## src/rtl/trivium_session_ctrl.sv

```systemverilog
// Session sequencer for a Trivium keystream core: seed load, warm-up, then one byte
// per valid/ready handshake XORed with the next 8 keystream bits (LSB first).
module trivium_session_ctrl #(
    parameter int unsigned WARMUP_CYCLES = 1152,
    parameter int unsigned CNT_W         = 16
) (
    input  logic             clk_i,
    input  logic             rst_ni,
    input  logic             seed_valid_i,
    input  logic [7:0]       seed_data_i,
    input  logic             clear_i,
    input  logic             in_valid_i,
    input  logic [7:0]       in_data_i,
    output logic             in_ready_o,
    output logic             out_valid_o,
    output logic [7:0]       out_data_o,
    input  logic             out_ready_i,
    output logic             core_load_o,
    output logic [7:0]       core_seed_o,
    output logic             core_clear_o,
    output logic             core_step_o,
    input  logic             core_ks_i,
    output logic             keyed_o,
    output logic             busy_o,
    output logic [CNT_W-1:0] byte_count_o
);

    localparam int unsigned WarmW = $clog2(WARMUP_CYCLES + 1);
    localparam logic [WarmW-1:0] WarmLast = WarmW'(WARMUP_CYCLES - 1);

    typedef enum logic [2:0] {StIdle, StLoad, StWarm, StReady, StGen, StOut} state_e;

    state_e             state_q;
    logic [WarmW-1:0]   warm_cnt_q;
    logic [2:0]         bit_cnt_q;
    logic [7:0]         ks_q;
    logic [7:0]         data_q;
    logic               in_ready_q;
    logic               out_valid_q;
    logic [7:0]         out_data_q;
    logic               core_load_q;
    logic [7:0]         core_seed_q;
    logic               core_clear_q;
    logic               core_step_q;
    logic               keyed_q;
    logic               busy_q;
    logic [CNT_W-1:0]   byte_count_q;

    // All outputs are registered, so each transition also sets the outputs of the state it enters.
    always_ff @(posedge clk_i) begin
        if (!rst_ni) begin
            state_q      <= StIdle;
            warm_cnt_q   <= '0;
            bit_cnt_q    <= '0;
            ks_q         <= '0;
            data_q       <= '0;
            in_ready_q   <= 1'b0;
            out_valid_q  <= 1'b0;
            out_data_q   <= '0;
            core_load_q  <= 1'b0;
            core_seed_q  <= '0;
            core_clear_q <= 1'b0;
            core_step_q  <= 1'b0;
            keyed_q      <= 1'b0;
            busy_q       <= 1'b0;
            byte_count_q <= '0;
        end else begin
            core_load_q  <= 1'b0;
            core_clear_q <= 1'b0;
            if (clear_i) begin
                state_q      <= StIdle;
                core_clear_q <= 1'b1;
                keyed_q      <= 1'b0;
                out_valid_q  <= 1'b0;
                byte_count_q <= '0;
                in_ready_q   <= 1'b0;
                core_step_q  <= 1'b0;
                busy_q       <= 1'b0;
            end else if (seed_valid_i) begin
                // Rekey from any state drops the in-flight and pending byte.
                state_q      <= StLoad;
                core_seed_q  <= seed_data_i;
                core_load_q  <= 1'b1;
                keyed_q      <= 1'b0;
                out_valid_q  <= 1'b0;
                byte_count_q <= '0;
                in_ready_q   <= 1'b0;
                core_step_q  <= 1'b0;
                busy_q       <= 1'b1;
            end else begin
                unique case (state_q)
                    StLoad: begin
                        state_q     <= StWarm;
                        warm_cnt_q  <= '0;
                        core_step_q <= 1'b1;
                    end
                    StWarm: begin
                        if (warm_cnt_q == WarmLast) begin
                            state_q     <= StReady;
                            core_step_q <= 1'b0;
                            keyed_q     <= 1'b1;
                            in_ready_q  <= 1'b1;
                            busy_q      <= 1'b0;
                        end else begin
                            warm_cnt_q <= warm_cnt_q + WarmW'(1);
                        end
                    end
                    StReady: begin
                        if (in_valid_i) begin
                            state_q     <= StGen;
                            data_q      <= in_data_i;
                            bit_cnt_q   <= '0;
                            in_ready_q  <= 1'b0;
                            core_step_q <= 1'b1;
                            busy_q      <= 1'b1;
                        end
                    end
                    StGen: begin
                        ks_q[bit_cnt_q] <= core_ks_i;
                        bit_cnt_q       <= bit_cnt_q + 3'd1;
                        if (bit_cnt_q == 3'd7) begin
                            state_q     <= StOut;
                            out_data_q  <= data_q ^ {core_ks_i, ks_q[6:0]};
                            out_valid_q <= 1'b1;
                            core_step_q <= 1'b0;
                            busy_q      <= 1'b0;
                        end
                    end
                    StOut: begin
                        if (out_ready_i) begin
                            state_q      <= StReady;
                            out_valid_q  <= 1'b0;
                            byte_count_q <= byte_count_q + CNT_W'(1);
                            in_ready_q   <= 1'b1;
                        end
                    end
                    default: begin
                    end
                endcase
            end
        end
    end

    assign in_ready_o   = in_ready_q;
    assign out_valid_o  = out_valid_q;
    assign out_data_o   = out_data_q;
    assign core_load_o  = core_load_q;
    assign core_seed_o  = core_seed_q;
    assign core_clear_o = core_clear_q;
    assign core_step_o  = core_step_q;
    assign keyed_o      = keyed_q;
    assign busy_o       = busy_q;
    assign byte_count_o = byte_count_q;

endmodule

```

## config.mk

```make
export PLATFORM = ihp-sg13g2
export DESIGN_NAME = trivium_session_ctrl
export DESIGN_NICKNAME = d
export VERILOG_FILES = /design/src/rtl/trivium_session_ctrl.sv
export SDC_FILE = /design/constraint.sdc
export NUM_CORES = 1
export LEC_CHECK = 0
export ABC_AREA = 1
export ABC_CLOCK_PERIOD_IN_PS = 1730
export BUFFER_PORTS_ARGS = -buffer_cell sg13g2_buf_4
export CAP_MARGIN = 20
export CORE_MARGIN = 22
export CORE_UTILIZATION = 35
export CTS_BUF_LIST = sg13g2_buf_16
export CTS_CLUSTER_DIAMETER = 60
export CTS_CLUSTER_SIZE = 7
export DETAILED_ROUTE_END_ITERATION = 10
export PLACE_DENSITY_LB_ADDON = 0.08
export SYNTH_ARGS = -nofsm -noshare
export SYNTH_HDL_FRONTEND = slang
export SYNTH_SLANG_ARGS = --single-unit
```

## constraint.sdc

```tcl
create_clock -name clk_i -period 1.73 [get_ports clk_i]
set_input_delay 0.0865 -clock clk_i [delete_from_list [all_inputs] [get_ports clk_i]]
set_output_delay 0.0865 -clock clk_i [all_outputs]
set_load 0.03 [all_outputs]
```

# --- Word level (Yosys, flattened, before mapping) ---
# Index checks and enable logic that the tools add are counted.
totals:
  reg_bits: 72
  output_inout_bits: 39
  in_bits: 23
  word_cells: 94
op_classes:
  eq_ne: 16
  reduce_logical: 25
  magnitude_cmp: 2
  n_bitwise: 4
  addsub: 3
  n_mux: 28
ops:
  columns: ["op", "n"]
  rows:
  - ["4-bit AND reduction", 7]
  - ["11-bit case mux with 2 select lines", 1]
  - ["16-bit by 1-bit adder with 16-bit output, second input constant", 1]
  - ["3-bit 2-to-1 mux", 5]
  - ["3-bit case mux with 5 select lines", 1]
  - ["1-bit 2-to-1 mux", 13]
  - ["3-bit != test, second input constant", 4]
  - ["11-bit by 1-bit adder with 11-bit output, second input constant", 1]
  - ["11-bit equality test, second input constant", 1]
  - ["11-bit 2-to-1 mux", 1]
  - ["2-bit != test, second input constant", 5]
  - ["5-bit AND reduction", 2]
  - ["3-bit equality test, second input constant", 3]
  - ["8-bit bitwise mux", 1]
  - ["4-bit nonzero test", 2]
  - ["8-bit bitwise XOR", 1]
  - ["3-bit by 2-bit equality test with 1-bit output, second input constant", 2]
  - ["1-bit case mux with 3 select lines", 2]
  - ["3-bit case mux with 2 select lines", 1]
  - ["2-bit AND reduction", 3]
  - ["3-bit AND reduction", 2]
  - ["2-bit nonzero test", 3]
  - ["6-bit nonzero test", 1]
  - ["5-bit nonzero test", 1]
  - ["other kinds (12)", 14]

# --- Logic depth before layout (Yosys ltp) ---
# Gate-level depths: netlist (run 1).
logic_depth:
  depth_word: 5
  depth_mapped: 12
  ltp_nobuf: 12

# --- Worst setup path before layout (run 1) ---
# OpenSTA, ideal clock, no wires.
synth_path:
  kind: "flip-flop to flip-flop"
  start: "register byte_count_q[0] (netlist: byte_count_o[0])"
  end: "register byte_count_q[15] (netlist: byte_count_o[15])"
  synth_period_minus_slack_ps: 1468
  n_path_buf: 0
  arrival_time_ps: 1349
  stages_incl_launch_ff: 10
  setup_slack_ps: 262
  required_time_ps: 1611
  path_cell_list: "dfrbpq_1 > nand2_1 > nor3_2 > nand3_1 > nor3_2 > nand4_1 > nor3_2 > nand3_1 > nand2b_2 > nor2b_2"
synth_between:
  elab_chain_cells: 1
synth_rtl:
  columns: ["item", "line_no", "source"]
  rows:
  - ["from (decl)", "47", "logic [CNT_W-1:0] byte_count_q;"]
  - ["from (signal assigned)", "133", "byte_count_q <= byte_count_q + CNT_W'(1);"]
  - ["16-bit by 1-bit adder with 16-bit output", "133", null]
# Every way passes these cells.
# A chain may end at the register's enable or synchronous reset.

# --- Worst setup path after layout (run 1) ---
layout_path:
  start: "register state_q[2]"
  end: "register byte_count_q[15] (netlist: byte_count_o[15])"
layout_between:
  elab_chain_cells: 2
layout_rtl:
  columns: ["item", "line_no", "source"]
  rows:
  - ["from (decl)", "33", "state_e state_q;"]
  - ["from (signal assigned)", "52", "state_q <= StIdle;"]
  - ["from (signal assigned)", "71", "state_q <= StIdle;"]
  - ["from (signal assigned)", "81", "state_q <= StLoad;"]
  - ["3-bit equality test", "91", "unique case (state_q)"]
  - ["2-bit AND reduction (no line)", null, null]
# Every way passes these cells.

==> impl_metrics.sql, run 1 <==
INSERT INTO impl_metrics (metric_group, metric, value, unit) VALUES
('clock_network', 'clockRootBuffer', 'sg13g2_buf_16', ''),
('timing', 'clock.fmax', '604', 'MHz'),
('drt', 'route.final.wire_length', '10400', 'µm'),
('logic_synthesis', 'post_synth.cell_area_avg', '15.9', 'µm²'),
('critical_path', 'timing.critical_path.slowest_stage_cell', 'sg13g2_dfrbpq_1', ''),
('clock_network', 'cts_sinks', '71', ''),
('pwr', 'ir_worst_vdd', '9240', 'µV'),
('layout', 'layout.filler_cells', '978', ''),
('logic_synthesis', 'synth.largest_area_cell', 'sg13g2_dfrbpq_1', ''),
('floorplanning', 'fp.dieArea', '30600', 'µm²'),
('timing', 'report.final.hold_viol_count', '0', ''),
('critical_path', 'crit_path_max_incr_delay', '0.22', 'ns'),
('timing', 'timing_worst_slew_pin_value', '0.194', 'ns'),
('logic_synthesis', 'synthesis.yosys.warnings', '1', ''),
('outcome', 'status', 'finished, violations left', ''),
('clock_network', 'cts_hold_repair.buffers', '0', ''),
('floorplanning', 'n_tap_cell', '0', ''),
('pwr', 'power_per_cell_area', '525', 'nW/µm²'),
('placement', 'io_buffers', '61', ''),
('drt', 'first_drt_pass_iteration_count', '4', ''),
('pwr', 'post-layout-total-power', '4.38', 'mW'),
('drt', 'dr.first_iter.drc_count', '67', ''),
('logic_synthesis', 'synth_flop_cell', 'sg13g2_dfrbpq_1', ''),
('grt', 'first_pass_grt_wire_length', '16700', 'µm'),
('logic_synthesis', 'netlist_top_cells_count', 'sg13g2_dfrbpq_1, sg13g2_inv_1, sg13g2_nor2_1', ''),
('placement', 'placed_cells_incl_taps', '515', ''),
('grt', 'antenna_found_initial', '0', ''),
('drt', 'remaining_design_rule_violation_count', '0', ''),
('critical_path', 'critical_path_arrival', '1.74', 'ns'),
('outcome', 'violations_in_the_final_reports', 'max-fanout violations', ''),
('clock_network', 'tritoncts_clock_tree', 'built', ''),
('logic_synthesis', 'synth_top_cells_by_area', 'sg13g2_dfrbpq_1, sg13g2_a21oi_1, sg13g2_nor2_1, sg13g2_inv_1, sg13g2_o21ai_1', ''),
('critical_path', 'worstSetupPathType', 'reg2reg', ''),
('critical_path', 'worst_ep_required_time', '1.82', 'ns'),
('drt', 'antenna_violating_nets_post_route', '0', ''),
('hold_path', 'hp-class', 'in2reg', ''),
('layout', 'drive_above_1_share', '0.167', ''),
('floorplanning', 'fp-row-count', '34', ''),
('layout', 'finish.instance_area', '8340', 'µm²'),
('clock_network', 'numCtsBuffers', '17', ''),
('drt', 'wl_per_cell', '19.0', 'µm'),
('clock_network', 'cts-htree-levels', '4', ''),
('floorplanning', 'die-height', '175', 'µm'),
('pwr', 'leakagePower', '577', 'nW'),
('placement', 'gp_congestion', '0.516', ''),
('logic_synthesis', 'synth_cells', '376', ''),
('layout', 'layoutNonFillerInstCount', '550', ''),
('logic_synthesis', 'synthesis.area', '5990', 'µm²'),
('placement', 'place_area', '7450', 'µm²'),
('grt', 'grt_max_degree', '17', ''),
('floorplanning', 'fp.dieW', '175', 'µm'),
('grt', 'grt-ovfl-total', '0', ''),
('grt', 'track_usage', '0.0484', ''),
('critical_path', 'path_common_cell', 'sg13g2_nand3_1', ''),
('clock_network', 'cts-root-to-sink-buffers', '2', ''),
('layout', 'synthToLayoutAreaGrowth', '39.2', '%'),
('layout', 'antenna_diodes', '0', ''),
('timing', 'min_period', '1.65', 'ns'),
('timing', 'final.setup_skew', '0.0109', 'ns'),
('floorplanning', 'placeableCoreArea', '16800', 'µm²'),
('critical_path', 'worstPathMaxFanout', '5', ''),
('run', 'cap_violations', '0', ''),
('logic_synthesis', 'ys_ff_latch', '71', ''),
('placement', 'detailedPlacementHpwl', '8260', 'µm'),
('timing', 'fanout_violations', '1', ''),
('grt', 'grt_pass1_vias', '2858', ''),
('drt', 'route.detailed.vias_per_inst', '4.87', ''),
('layout', 'number_of_nets_in_the_final_layout', '566', ''),
('timing', 'maxSlewViolCount', '0', ''),
('logic_synthesis', 'post-synth-top-area-fraction', '0.580', ''),
('clock_network', 'clk_pin_slew_worst_paths', '0.02', 'ns');
## where the power goes
group | internal, mW | switching [mW]
registers | 2.25 | 0.00715
logic | 0.0552 | 0.0823
clock network | 1.43 | 0.561
## area by class of cell
| class | count | area [µm²] | area share |
|---|---|---|---|
| inverter | 61 | 339 | 0.0407 |
| multi-input combinational | 235 | 2120 | 0.254 |
| timing repair buffer | 86 | 1070 | 0.128 |
| clock inverter | 9 | 49.0 | 0.00587 |
| sequential | 71 | 3480 | 0.417 |
| tie | 71 | 515 | 0.0618 |
| clock buffer | 17 | 771 | 0.0924 |
## cell usage in the layout (no fill, tap or decap)
| cell | count |
|---|---|
| sg13g2_o21ai_1 | 36 |
| sg13g2_xnor2_1 | 8 |
| sg13g2_and2_1 | 1 |
| sg13g2_nor2_1 | 46 |
| sg13g2_a221oi_1 | 2 |
| sg13g2_and3_1 | 1 |
| sg13g2_nor2_2 | 3 |
| sg13g2_inv_4 | 1 |
| sg13g2_buf_4 | 61 |
| sg13g2_buf_1 | 25 |
| sg13g2_nor3_2 | 4 |
| sg13g2_dfrbpq_1 | 70 |
| sg13g2_nor3_1 | 31 |
| sg13g2_a21oi_1 | 47 |
| sg13g2_inv_2 | 1 |
| sg13g2_nand2b_2 | 1 |
| sg13g2_inv_1 | 68 |
| sg13g2_nand2_2 | 1 |
| sg13g2_nor2b_2 | 2 |
| sg13g2_buf_16 | 17 |
| sg13g2_nand2b_1 | 2 |
| sg13g2_dfrbpq_2 | 1 |
| sg13g2_nand4_1 | 2 |
| sg13g2_nand3b_1 | 2 |
| sg13g2_nand3_1 | 7 |
| sg13g2_nand2_1 | 27 |
| sg13g2_a21o_1 | 1 |
| sg13g2_tiehi | 71 |
| sg13g2_nor2b_1 | 11 |
## critical path, delay by kind of cell, from the launching register on
kind	cells	cell delay [ns]
flops	1	0.22
simple gates	9	1.31
## per-stage QoR
stage / worst slack, ns / hold slack [ns] / TNS [ns] / utilization
2_1_floorplan: 0.262 / 0.166 / 0 / -
3_3_place_gp: 0.156 / 0.252 / 0 / 0.444
3_5_place_dp: 0.0907 / 0.254 / 0 / 0.444
4_1_cts: 0.0863 / 0.0233 / 0 / 0.493
5_1_grt: -0.0893 / 0.0273 / -0.193 / 0.497
6_report: 0.0756 / 0.0387 / 0 / 0.497
## worst paths after layout
kind	cells past startpoint	slack (ns)	to	from
max	9	0.08	byte_count_o[15]	state_q[2]
min reg2reg	1	0.29	warm_cnt_q[10]	warm_cnt_q[10]
max reg2reg	9	0.08	byte_count_o[15]	state_q[2]
min	3	0.04	core_clear_o	clear_i
## sequential cells by signal, indices dropped and copies added (netlist names), 3 cells and up
| name | cells |
|---|---|
| ks_q | 7 |
| out_data_o | 8 |
| byte_count_o | 16 |
| bit_cnt_q | 3 |
| data_q | 8 |
| state_q | 3 |
| core_seed_o | 8 |
| warm_cnt_q | 11 |
## per-layer routing
layer   vias to the layer above  GRT usage  routed length (µm)
Metal3                       19     0.0857                4980
Metal4                        0          0                  76
Metal5                        -          0                   0
Metal2                     1103      0.110                5390
Metal1                     1557          -                   -
## what timing repair did
action                                  CTS  global route
resized for setup                         0             4
endpoints found under the setup margin    0             4
setup buffers                             0             9
## logic make-up (layout without fill, tap and decap cells)
logic type      after synthesis  count (layout)  synth area share
buf+inv                      69             173            0.0660
flops                        71              71             0.580
compound gates               86              86             0.133
simple gates                141             141             0.201
xor+xnor                      8               8            0.0194
other cells                   1              71           0.00121
Note: power is estimated with default switching activity, not from simulation.
==> inputs of run 2 (changes only) <==
--- a/config.mk
+++ b/config.mk
@@ -6,7 +6,7 @@
 export NUM_CORES = 1
 export LEC_CHECK = 0
 export ABC_AREA = 1
-export ABC_CLOCK_PERIOD_IN_PS = 1730
+export ABC_CLOCK_PERIOD_IN_PS = 1500
 export BUFFER_PORTS_ARGS = -buffer_cell sg13g2_buf_4
 export CAP_MARGIN = 20
 export CORE_MARGIN = 22
==> constraint.sdc (replaced) <==
create_clock -name clk_i -period 1.5 [get_ports clk_i]
set_input_delay 0.15 -clock clk_i [delete_from_list [all_inputs] [get_ports clk_i]]
set_output_delay 0.15 -clock clk_i [all_outputs]
set_load 0.03 [all_outputs]
==> run 2 against run 1 <==
Net effect: routed wire length rose by 1.4%; critical path type unchanged; power rose by 16%; worst hold slack improved by 0.059 ns; utilization rose by 0.79 points; cell count rose by 3.3%; largest power group unchanged; clock skew fell by 0.0048 ns; via count rose by 1.9%; the run still ends with max-fanout violations unresolved; combinational power rose by 17%; sequential power rose by 16%.
==> impl_metrics.sql, run 2 (same netlist as run 1, synthesis figures left out) <==
INSERT INTO impl_metrics (metric_group, metric, value, unit) VALUES
('outcome', 'status', 'finished, violations left', ''),
('outcome', 'violations_in_the_final_reports', 'max-fanout violations', ''),
('grt', 'grt-ovfl-total', '0', ''),
('timing', 'min_period', '1.44', 'ns'),
('hold_path', 'hp-class', 'in2reg', ''),
('pwr', 'ir_worst_vdd', '12300', 'µV'),
('layout', 'leading_cell_types_in_the_layout_fill_and_taps_excluded', 'sg13g2_tiehi, sg13g2_dfrbpq_1, sg13g2_inv_1', ''),
('critical_path', 'worstSetupPathType', 'reg2reg', ''),
('pwr', 'leakagePower', '568', 'nW'),
('floorplanning', 'placeableCoreArea', '16800', 'µm²'),
('timing', 'setup_violations', '0', ''),
('pwr', 'power_per_cell_area', '598', 'nW/µm²'),
('drt', 'antenna_violating_nets_post_route', '0', ''),
('timing', 'clock.fmax', '696', 'MHz'),
('timing', 'final.setup_skew', '0.00611', 'ns'),
('critical_path', 'timing.critical_path.slowest_stage_cell', 'sg13g2_dfrbpq_2', ''),
('clock_network', 'cts-htree-levels', '4', ''),
('critical_path', 'path_common_cell', 'sg13g2_nand3_1', ''),
('critical_path', 'worst_setup_path_end_kind', 'register', ''),
('clock_network', 'tritoncts_clock_tree', 'built', ''),
('floorplanning', 'pin_count', '62', ''),
('critical_path', 'worst_ep_required_time', '1.59', 'ns'),
('grt', 'grt_max_degree', '17', ''),
('grt', 'antenna_found_initial', '0', ''),
('timing', 'maxSlewViolCount', '0', ''),
('drt', 'num_vias', '2729', ''),
('drt', 'first_drt_pass_iteration_count', '4', ''),
('drt', 'route.final.wire_length', '10600', 'µm'),
('clock_network', 'cts_sinks', '71', ''),
('floorplanning', 'die-height', '175', 'µm'),
('critical_path', 'setup.worst_path.start_class', 'register', ''),
('clock_network', 'clk_pin_slew_worst_paths', '0.02', 'ns'),
('timing', 'report.final.hold_viol_count', '0', ''),
('layout', 'postLayoutCoreUtil', '0.505', ''),
('clock_network', 'cts-root-to-sink-buffers', '2', ''),
('grt', 'track_usage', '0.0500', ''),
('placement', 'gp_congestion', '0.515', ''),
('floorplanning', 'n_tap_cell', '0', ''),
('placement', 'io_buffers', '61', ''),
('timing', 'timing_worst_slew_pin_value', '0.197', 'ns'),
('timing', 'fanout_violations', '1', ''),
('floorplanning', 'fp-row-count', '34', ''),
('critical_path', 'worstPathMaxFanout', '5', ''),
('clock_network', 'clkLatencyLatePin', '0.21', 'ns'),
('layout', 'leading_cell_type_in_the_layout_fill_and_taps_excluded', 'sg13g2_tiehi', ''),
('timing', 'final.period_utilization', '0.958', ''),
('critical_path', 'crit_path_max_incr_delay', '0.19', 'ns'),
('drt', 'remaining_design_rule_violation_count', '0', ''),
('grt', 'first_pass_grt_wire_length', '17300', 'µm'),
('run', 'cap_violations', '0', ''),
('layout', 'number_of_nets_in_the_final_layout', '584', ''),
('layout', 'drive_above_1_share', '0.165', ''),
('layout', 'synthToLayoutAreaGrowth', '41.4', '%'),
('grt', 'grt_pass1_vias', '2910', ''),
('timing', 'rsz_0062_raised_after_global_routing', 'true', ''),
('floorplanning', 'fp.dieArea', '30600', 'µm²'),
('drt', 'route.detailed.vias_per_inst', '4.80', ''),
('layout', 'antenna_diodes', '0', ''),
('critical_path', 'critical_path_arrival', '1.53', 'ns'),
('layout', 'largest_reg_flops', '16', ''),
('clock_network', 'numCtsBuffers', '17', ''),
('timing', 'hold_slack', '0.0974', 'ns'),
('timing', 'slew-limit-headroom', '0.922', ''),
('floorplanning', 'fp.dieW', '175', 'µm'),
('drt', 'dr.first_iter.drc_count', '59', ''),
('critical_path', 'crit_chain', 'inv_4 -> nand3_1 -> nor2_2 -> nand3_1 -> nor3_2 -> nand4_1 -> nor3_2 -> nand3_1 -> nand2b_2 -> nor2b_2', ''),
('floorplanning', 'start_util', '0.357', ''),
('drt', 'wl_per_cell', '18.6', 'µm'),
('placement', 'detailedPlacementHpwl', '8550', 'µm'),
('clock_network', 'clockRootBuffer', 'sg13g2_buf_16', '');
[run 2: cell type report]
type                            instances  area (µm²)
Clock inverter                          9        49.0
Multi-Input combinational cell        235        2120
Timing Repair Buffer                  104        1200
Clock buffer                           17         771
Fill cell                             990        8300
Sequential cell                        71        3480
Inverter                               61         339
Tie cell                               71         515
[run 2: path summary, 6_finish.rpt]
kind / start / endpoint / slack, ns / depth (start not counted)
worst max-delay path: state_q[1] / byte_count_o[15] / 0.06 / 10
worst min-delay path: clear_i / core_clear_o / 0.1 / 3
worst max register to register: state_q[1] / byte_count_o[15] / 0.06 / 10
worst min register to register: in_ready_o / in_ready_o / 0.29 / 2
[run 2: power by group]
part           internal, mW  total [mW]  switching (mW)
Clock                  1.65        2.30           0.653
Sequential             2.59        2.60         0.00731
Combinational        0.0660       0.162          0.0960
Total                  4.31        5.06           0.756
[run 2: stage by stage]
stage	setup slack, ns	setup TNS, ns	instance area (µm²)	total power [mW]	cells
3_3_place_gp	0.0750	0	7600	2.78	535
4_1_cts	0.00461	0	8420	5.12	561
5_1_grt	-0.0561	-0.181	8480	5.20	568
2_1_floorplan	0.0319	0	6500	2.70	446
3_5_place_dp	0.0173	0	7600	2.78	535
6_report	0.0635	0	8480	5.06	568
[run 2: timing repair]
action | in CTS | in global routing
hold buffers | 0 | 0
gates resized for setup | 0 | 4
setup buffers | 0 | 7
setup endpoints to repair | 0 | 9
[run 2: worst max-delay path: cells and delay by family (launching register included)]
family / cells / cell delay (ns)
simple gates: 9 / 1.10
flops: 1 / 0.19
buf+inv: 1 / 0.03
[run 2: metal layers]
metal | wire length [µm] | part of all wire | up-vias | GRT usage
Metal5 | 0 | 0 | - | 0
Metal4 | 63 | 0.0060 | 0 | 0
Metal3 | 5120 | 0.48 | 15 | 0.0888
Metal2 | 5400 | 0.51 | 1127 | 0.113
Metal1 | - | - | 1587 | -
